$ cat src/rtl/if_fetch_unit_pkg.sv
// Shared definitions for the instruction-fetch front end: fetch FSM state
// encoding, instruction width, NOP word and PC step.
// Optional feature macro used by the top: IF_FETCH_PERF_EN.
package if_fetch_unit_pkg;

    localparam int          INSTR_W     = 32;
    localparam logic [31:0] NOP_INSTR_C = 32'h0000_0000;
    localparam int          PC_INC      = 4;

    // REQ  : driving a request at pc, waiting for grant
    // WAIT : request granted, waiting for the instruction word
    // DROP : a redirect overtook the outstanding request; swallow its response
    // HOLD : a valid instruction is presented to the IF/ID register
    typedef enum logic [1:0] {
        ST_REQ  = 2'd0,
        ST_WAIT = 2'd1,
        ST_DROP = 2'd2,
        ST_HOLD = 2'd3
    } fetch_state_e;

endpackage

$ cat src/rtl/if_fetch_unit_if.sv
// Instruction-memory bus between the fetch unit (master) and memory (slave).
// Handshake: the master holds mem_req/mem_addr stable until a cycle with
// mem_req && mem_gnt (request accepted); exactly one response follows later
// as a single-cycle mem_rvalid pulse carrying mem_rdata. At most one request
// is outstanding, so the master never raises mem_req while awaiting rvalid.
interface if_fetch_unit_if #(
    parameter int ADDR_W = 32
);
    import if_fetch_unit_pkg::*;

    logic                mem_req;
    logic [ADDR_W-1:0]   mem_addr;
    logic                mem_gnt;
    logic                mem_rvalid;
    logic [INSTR_W-1:0]  mem_rdata;

    modport master (
        output mem_req,
        output mem_addr,
        input  mem_gnt,
        input  mem_rvalid,
        input  mem_rdata
    );

    modport slave (
        input  mem_req,
        input  mem_addr,
        output mem_gnt,
        output mem_rvalid,
        output mem_rdata
    );

endinterface

$ cat src/rtl/if_fetch_unit_pc_reg.sv
// Program counter register for the fetch unit: load wins over increment,
// otherwise hold. Also provides pc+4 (wrapping modulo 2^ADDR_W).
module if_pc_reg
    import if_fetch_unit_pkg::*;
#(
    parameter int                ADDR_W   = 32,
    parameter logic [ADDR_W-1:0] RESET_PC = '0
) (
    input  logic              clk,
    input  logic              rst,
    input  logic              load_i,
    input  logic [ADDR_W-1:0] load_addr_i,
    input  logic              inc_i,
    output logic [ADDR_W-1:0] pc_o,
    output logic [ADDR_W-1:0] pc_plus4_o
);

    localparam logic [ADDR_W-1:0] STEP = ADDR_W'(PC_INC);

    logic [ADDR_W-1:0] pc_q;
    logic [ADDR_W-1:0] pc_d;

    // Next pc: redirect target, sequential step, or hold.
    always_comb begin
        pc_d = pc_q;
        if (load_i) begin
            pc_d = load_addr_i;
        end else if (inc_i) begin
            pc_d = pc_q + STEP;
        end
    end

    // PC register with synchronous reset to RESET_PC.
    always_ff @(posedge clk) begin
        if (rst) begin
            pc_q <= RESET_PC;
        end else begin
            pc_q <= pc_d;
        end
    end

    assign pc_o       = pc_q;
    assign pc_plus4_o = pc_q + STEP;

endmodule

$ cat src/rtl/if_fetch_unit.sv
// Instruction-fetch front end. Owns the pc, fetches one word at a time over
// the request/grant/response bus, presents it to IF/ID while in HOLD, and
// emits NOP bubbles with fetch_stall elsewhere. Taken branches redirect pc
// and any in-flight response is discarded.
// Optional: define IF_FETCH_PERF_EN to add saturating stall/redirect counters.
module if_fetch_unit
    import if_fetch_unit_pkg::*;
#(
    parameter int                ADDR_W    = 32,
    parameter logic [ADDR_W-1:0] RESET_PC  = '0,
    parameter logic [31:0]       NOP_INSTR = NOP_INSTR_C
) (
    input  logic                 clk,
    input  logic                 rst,
    input  logic                 freeze,
    input  logic                 branch_taken,
    input  logic [ADDR_W-1:0]    branch_addr,
    if_fetch_unit_if.master      mem,
    output logic [ADDR_W-1:0]    pc_out,
    output logic [INSTR_W-1:0]   instr_out,
    output logic                 fetch_stall,
    output fetch_state_e         dbg_state
`ifdef IF_FETCH_PERF_EN
    ,
    output logic [31:0]          perf_stall_cnt,
    output logic [31:0]          perf_redirect_cnt
`endif
);

    fetch_state_e         state_q;
    fetch_state_e         state_d;
    logic [INSTR_W-1:0]   ibuf_q;
    logic [INSTR_W-1:0]   ibuf_d;
    logic                 pc_load;
    logic                 pc_inc;
    logic                 req;
    logic [ADDR_W-1:0]    pc;
    logic [ADDR_W-1:0]    pc_plus4;

    if_pc_reg #(
        .ADDR_W   (ADDR_W),
        .RESET_PC (RESET_PC)
    ) u_pc_reg (
        .clk         (clk),
        .rst         (rst),
        .load_i      (pc_load),
        .load_addr_i (branch_addr),
        .inc_i       (pc_inc),
        .pc_o        (pc),
        .pc_plus4_o  (pc_plus4)
    );

    // Fetch FSM next-state and pc control; branch_taken outranks freeze.
    always_comb begin
        state_d = state_q;
        ibuf_d  = ibuf_q;
        pc_load = 1'b0;
        pc_inc  = 1'b0;
        req     = 1'b0;
        case (state_q)
            ST_REQ: begin
                req = 1'b1;
                if (branch_taken) begin
                    pc_load = 1'b1;
                end
                if (mem.mem_gnt) begin
                    // A grant on the redirect cycle fetches a stale address.
                    state_d = branch_taken ? ST_DROP : ST_WAIT;
                end
            end
            ST_WAIT: begin
                if (mem.mem_rvalid) begin
                    if (branch_taken) begin
                        pc_load = 1'b1;
                        state_d = ST_REQ;
                    end else begin
                        ibuf_d  = mem.mem_rdata;
                        state_d = ST_HOLD;
                    end
                end else if (branch_taken) begin
                    pc_load = 1'b1;
                    state_d = ST_DROP;
                end
            end
            ST_DROP: begin
                if (branch_taken) begin
                    pc_load = 1'b1;
                end
                if (mem.mem_rvalid) begin
                    state_d = ST_REQ;
                end
            end
            ST_HOLD: begin
                if (branch_taken) begin
                    pc_load = 1'b1;
                    state_d = ST_REQ;
                end else if (!freeze) begin
                    pc_inc  = 1'b1;
                    state_d = ST_REQ;
                end
            end
            default: begin
                state_d = ST_REQ;
            end
        endcase
    end

    // FSM state and instruction buffer registers.
    always_ff @(posedge clk) begin
        if (rst) begin
            state_q <= ST_REQ;
            ibuf_q  <= NOP_INSTR;
        end else begin
            state_q <= state_d;
            ibuf_q  <= ibuf_d;
        end
    end

    assign mem.mem_req  = req;
    assign mem.mem_addr = pc;
    assign pc_out       = pc_plus4;
    assign fetch_stall  = (state_q != ST_HOLD);
    assign instr_out    = (state_q == ST_HOLD) ? ibuf_q : NOP_INSTR;
    assign dbg_state    = state_q;

`ifdef IF_FETCH_PERF_EN
    logic [31:0] stall_cnt_q;
    logic [31:0] redirect_cnt_q;

    // Saturating counters of bubble cycles and accepted redirects.
    always_ff @(posedge clk) begin
        if (rst) begin
            stall_cnt_q    <= '0;
            redirect_cnt_q <= '0;
        end else begin
            if (fetch_stall && (stall_cnt_q != 32'hFFFF_FFFF)) begin
                stall_cnt_q <= stall_cnt_q + 32'd1;
            end
            if (branch_taken && (redirect_cnt_q != 32'hFFFF_FFFF)) begin
                redirect_cnt_q <= redirect_cnt_q + 32'd1;
            end
        end
    end

    assign perf_stall_cnt    = stall_cnt_q;
    assign perf_redirect_cnt = redirect_cnt_q;
`endif

endmodule

$ cat src/flat_wrapper.sv
// flat-port wrapper written by rule: the top's interface ports become plain ports
module if_fetch_unit_flat import if_fetch_unit_pkg::*;
#(
    parameter int                ADDR_W    = 32,
    parameter logic [ADDR_W-1:0] RESET_PC  = '0,
    parameter logic [31:0]       NOP_INSTR = NOP_INSTR_C
)
  (clk, rst, freeze, branch_taken, branch_addr, pc_out, instr_out, fetch_stall, dbg_state, mem_mem_req, mem_mem_addr, mem_mem_gnt, mem_mem_rvalid, mem_mem_rdata);
  if_fetch_unit_if #(.ADDR_W(ADDR_W)) mem_i ();
  input  logic clk;
  input  logic rst;
  input  logic freeze;
  input  logic branch_taken;
  input  logic [ADDR_W-1:0] branch_addr;
  output logic [ADDR_W-1:0] pc_out;
  output logic [INSTR_W-1:0] instr_out;
  output logic fetch_stall;
  output fetch_state_e dbg_state;
  output wire logic [$bits(mem_i.mem_req)-1:0] mem_mem_req;
  output wire logic [$bits(mem_i.mem_addr)-1:0] mem_mem_addr;
  input wire logic [$bits(mem_i.mem_gnt)-1:0] mem_mem_gnt;
  input wire logic [$bits(mem_i.mem_rvalid)-1:0] mem_mem_rvalid;
  input wire logic [$bits(mem_i.mem_rdata)-1:0] mem_mem_rdata;
  assign mem_mem_req = mem_i.mem_req;
  assign mem_mem_addr = mem_i.mem_addr;
  assign mem_i.mem_gnt = mem_mem_gnt;
  assign mem_i.mem_rvalid = mem_mem_rvalid;
  assign mem_i.mem_rdata = mem_mem_rdata;
  if_fetch_unit #(.ADDR_W(ADDR_W), .RESET_PC(RESET_PC), .NOP_INSTR(NOP_INSTR)) u_core (.clk(clk), .rst(rst), .freeze(freeze), .branch_taken(branch_taken), .branch_addr(branch_addr), .mem(mem_i), .pc_out(pc_out), .instr_out(instr_out), .fetch_stall(fetch_stall), .dbg_state(dbg_state));
endmodule
$ cat config.mk
export PLATFORM = asap7
export DESIGN_NAME = if_fetch_unit_flat
export DESIGN_NICKNAME = d
export VERILOG_FILES = /design/src/rtl/if_fetch_unit_pkg.sv /design/src/rtl/if_fetch_unit_if.sv /design/src/rtl/if_fetch_unit_pc_reg.sv /design/src/rtl/if_fetch_unit.sv /design/src/flat_wrapper.sv
export SDC_FILE = /design/constraint.sdc
export NUM_CORES = 1
export LEC_CHECK = 0
export ABC_AREA = 1
export BUFFER_PORTS_ARGS = -buffer_cell BUFx4_ASAP7_75t_R
export CORE_UTILIZATION = 52
export CORNER = WC
export CTS_CLUSTER_DIAMETER = 50
export DETAILED_ROUTE_END_ITERATION = 6
export GPL_TIMING_DRIVEN = 0
export HOLD_SLACK_MARGIN = 8.0
export PLACE_DENSITY = 0.88
export SLEW_MARGIN = 20
export SYNTH_ARGS = -nofsm -noshare
export SYNTH_HDL_FRONTEND = slang
export SYNTH_SLANG_ARGS = --single-unit
$ cat constraint.sdc
# times in ps, capacitances in fF
create_clock -name clk -period 480 [get_ports clk]
set_input_delay 48 -clock clk [delete_from_list [all_inputs] [get_ports clk]]
set_output_delay 48 -clock clk [all_outputs]
set_load 0.5 [all_outputs]
==> impl_metrics.json <==
{
  "path_buf_inv": 2,
  "synth_xor_area_share_pct": 3.49,
  "post-route-util_pct": 79.5,
  "synth-seq-cells": 66,
  "hold_class": "input port to flop",
  "cts_root_buf": "BUFx4",
  "path_clk_slew_ps": 37,
  "synthCells": 534,
  "cts.sinks": 66,
  "max_stage_delay_ps": 106,
  "die_y_microns": 13.1,
  "synth_cell_types": 27,
  "final_cell_mix": "BUFx4, BUFx2, NAND2x1",
  "powerDensity_mw_per_mm2": 3360,
  "worst_pin_slew_ps": 107,
  "multi_input_area_sq_um": 39.7,
  "crit_path_end_kind": "output port",
  "worstSetupStartpointType": "flop",
  "grtUsageTotal_pct": 12.1,
  "clock_skew_ps": 6.38,
  "crit_type": "flop to output port",
  "p_leak_uw": 1.46,
  "syn_nets": 604,
  "drt-initial-drc-count": 50,
  "ys.flop_type": "DFFHQNx1",
  "maxCapViolations": 0,
  "finalWirelength_mm": 1.78,
  "placed_cells": 781,
  "first_global_vias": 5787,
  "fin_setup_tns_ps": -323,
  "io_pins": 170,
  "max-vdd-ir-drop_mv": 2.45,
  "portBuffers": 167,
  "drtAntennaViolNets": 0,
  "nFillCells": 524,
  "synth_comb_area_leader": "simple AND/OR/NAND/NOR gates",
  "synthSimpleGateAreaFrac_pct": 32.3,
  "crit_family": "simple AND/OR/NAND/NOR gates",
  "core_sq_um": 120,
  "clockBufferDepth": 2,
  "drc": 0,
  "antenna_cells": 0,
  "stdcell_count": 896,
  "min_period_ps": 510,
  "cts_inserted_buffers": 9,
  "yosys.area.top_type": "DFFHQNx1",
  "fp.dieW_microns": 13.1,
  "synth_top_area_share_pct": 29.9,
  "fin_crit_sh_pct": 106,
  "worstPathCellList": "NOR2x1 > NAND2x1 > BUFx2 > NOR3x2 > XOR2x2 > BUFx4",
  "num_rows": 40,
  "regArea_sq_um": 19.2,
  "finalHoldViolCount": 0,
  "ys_seq_area_share_pct": 29.9,
  "dp_hpwl_mm": 1.29,
  "yosys.area_share.adder_pct": 0,
  "drt_pass1_iterations": 4,
  "nets": 881,
  "fp.dieArea_sq_um": 172,
  "fin_area_sq_um": 95.1,
  "worstPathRequired_ps": 432,
  "slew_viol_final": 0,
  "worstPathMaxFanout": 3,
  "place.gp.congestion": 0.557,
  "grt_pass1_wl_mm": 2.75,
  "cts-htree-levels": 3,
  "overflow": 0,
  "dpl_cell_area_sq_um": 83.7,
  "slowest_stage": "DFFHQNx1",
  "fmax_mhz": 1960,
  "vias": 5851,
  "grt_max_degree": 13,
  "cts_tree": "done",
  "async_reset_ff_share_pct": 0,
  "cp.arrival_ps": 462,
  "violations": "negative setup slack",
  "final_common_cell": "BUFx4",
  "synth.avg_cell_area_sq_um": 0.120,
  "netlist_area_sq_um": 64.3,
  "finalSetupViolations": 19,
  "area_delta_synth_final_pct": 47.8,
  "synth_compound_area_share_pct": 23.7,
  "pre_cts_slack_ps": 11.4,
  "fin_ws_ps": -29.7,
  "slew_headroom_pct": 66.7,
  "yosys_warnings": 1,
  "status": "finished, violations left",
  "synthTopCellsByArea": "DFFHQNx1, NAND2x1, NOR2x1",
  "rsz0062_at_grt": "true",
  "clock_latency_ps": 94,
  "wire_per_inst_microns": 1.99,
  "via_per_inst": 6.53,
  "drive_gt1_share_pct": 58.1,
  "initial_core_util_pct": 53.8
}
[synthesized netlist by cell type, types with 7 or more instances]
| master | instances |
|---|---|
| OAI21x1 | 15 |
| OR2x2 | 8 |
| AO22x1 | 7 |
| BUFx2 | 56 |
| DFFHQNx1 | 66 |
| XOR2x2 | 14 |
| NOR2x1 | 72 |
| AND2x2 | 27 |
| OA21x2 | 12 |
| NAND3x1 | 9 |
| NAND2x1 | 82 |
| AOI21x1 | 29 |
| INVx1 | 45 |
| OA211x2 | 33 |
| AOI22x1 | 22 |
[final cells by class]
type / count / share of cell area (%)
Buffer: 62 / 4.89
Clock buffer: 10 / 1.09
Clock inverter: 6 / 0.521
Inverter: 48 / 2.33
Multi-Input combinational cell: 358 / 41.7
Sequential cell: 66 / 20.2
Tap cell: 80 / 2.45
Timing Repair Buffer: 266 / 26.7
[where the power goes]
group | leakage [uW] | internal [uW] | total [uW] | switching, uW
combinational | 1.26 | 52.4 | 90.2 | 36.6
clock | 0.0245 | 34.2 | 85.4 | 51.2
sequential | 0.175 | 137 | 144 | 6.64
total | 1.46 | 224 | 320 | 94.4
[worst paths after layout]
path                                               from                                     to  slack (ps)  cells after the start
setup / recovery  u_core.u_pc_reg.pc_o[13]$_SDFFE_PP0P_                             pc_out[14]         -30                      6
hold / removal                          branch_addr[30]  u_core.u_pc_reg.pc_o[30]$_SDFFE_PP0P_          21                      4
setup reg to reg  u_core.u_pc_reg.pc_o[14]$_SDFFE_PP0P_  u_core.u_pc_reg.pc_o[24]$_SDFFE_PP0P_          60                     10
hold reg to reg   u_core.u_pc_reg.pc_o[31]$_SDFFE_PP0P_  u_core.u_pc_reg.pc_o[31]$_SDFFE_PP0P_         119                      3
[tightest hold or removal path: cells and delay by family]
family	cells	cell delay, ps
buf+inv	2	60
compound gates	2	31
[flip-flops by register name, indices dropped and copies added (netlist names)]
name,cells
u_core.ibuf_q,32
u_core.u_pc_reg.pc_o,32
u_core.dbg_state,2
[kinds of logic after synthesis]
family          Yosys count
compound gates          125
xor+xnor                 14
buf+inv                 110
flops                    66
simple gates            219
[layer usage]
metal  track usage (%)  routed length (microns)  vias up
M1                   -                        -     2258
M6                   0                        0        0
M4                6.15                      231      115
M2                23.9                      583     3032
M3                24.3                      875      446
M5                4.89                       89        0
M7                   0                        0        -
[metrics by stage]
stage | power [uW] | hold slack [ps]
floorplan | 193 | 58.3
global placement | 226 | 88.4
detailed placement | 227 | 88.1
CTS | 318 | 19.8
global route | 329 | 17.0
finish | 320 | 21.3
[repair_timing]
item	4_1_cts	5_1_grt
hold buffers	26	0
endpoints found under the hold margin	26	0
setup buffers	59	14
pin swaps	51	25
setup endpoints to repair	55	26
resized for setup	57	13
Note: power is estimated with default switching activity, not from simulation.
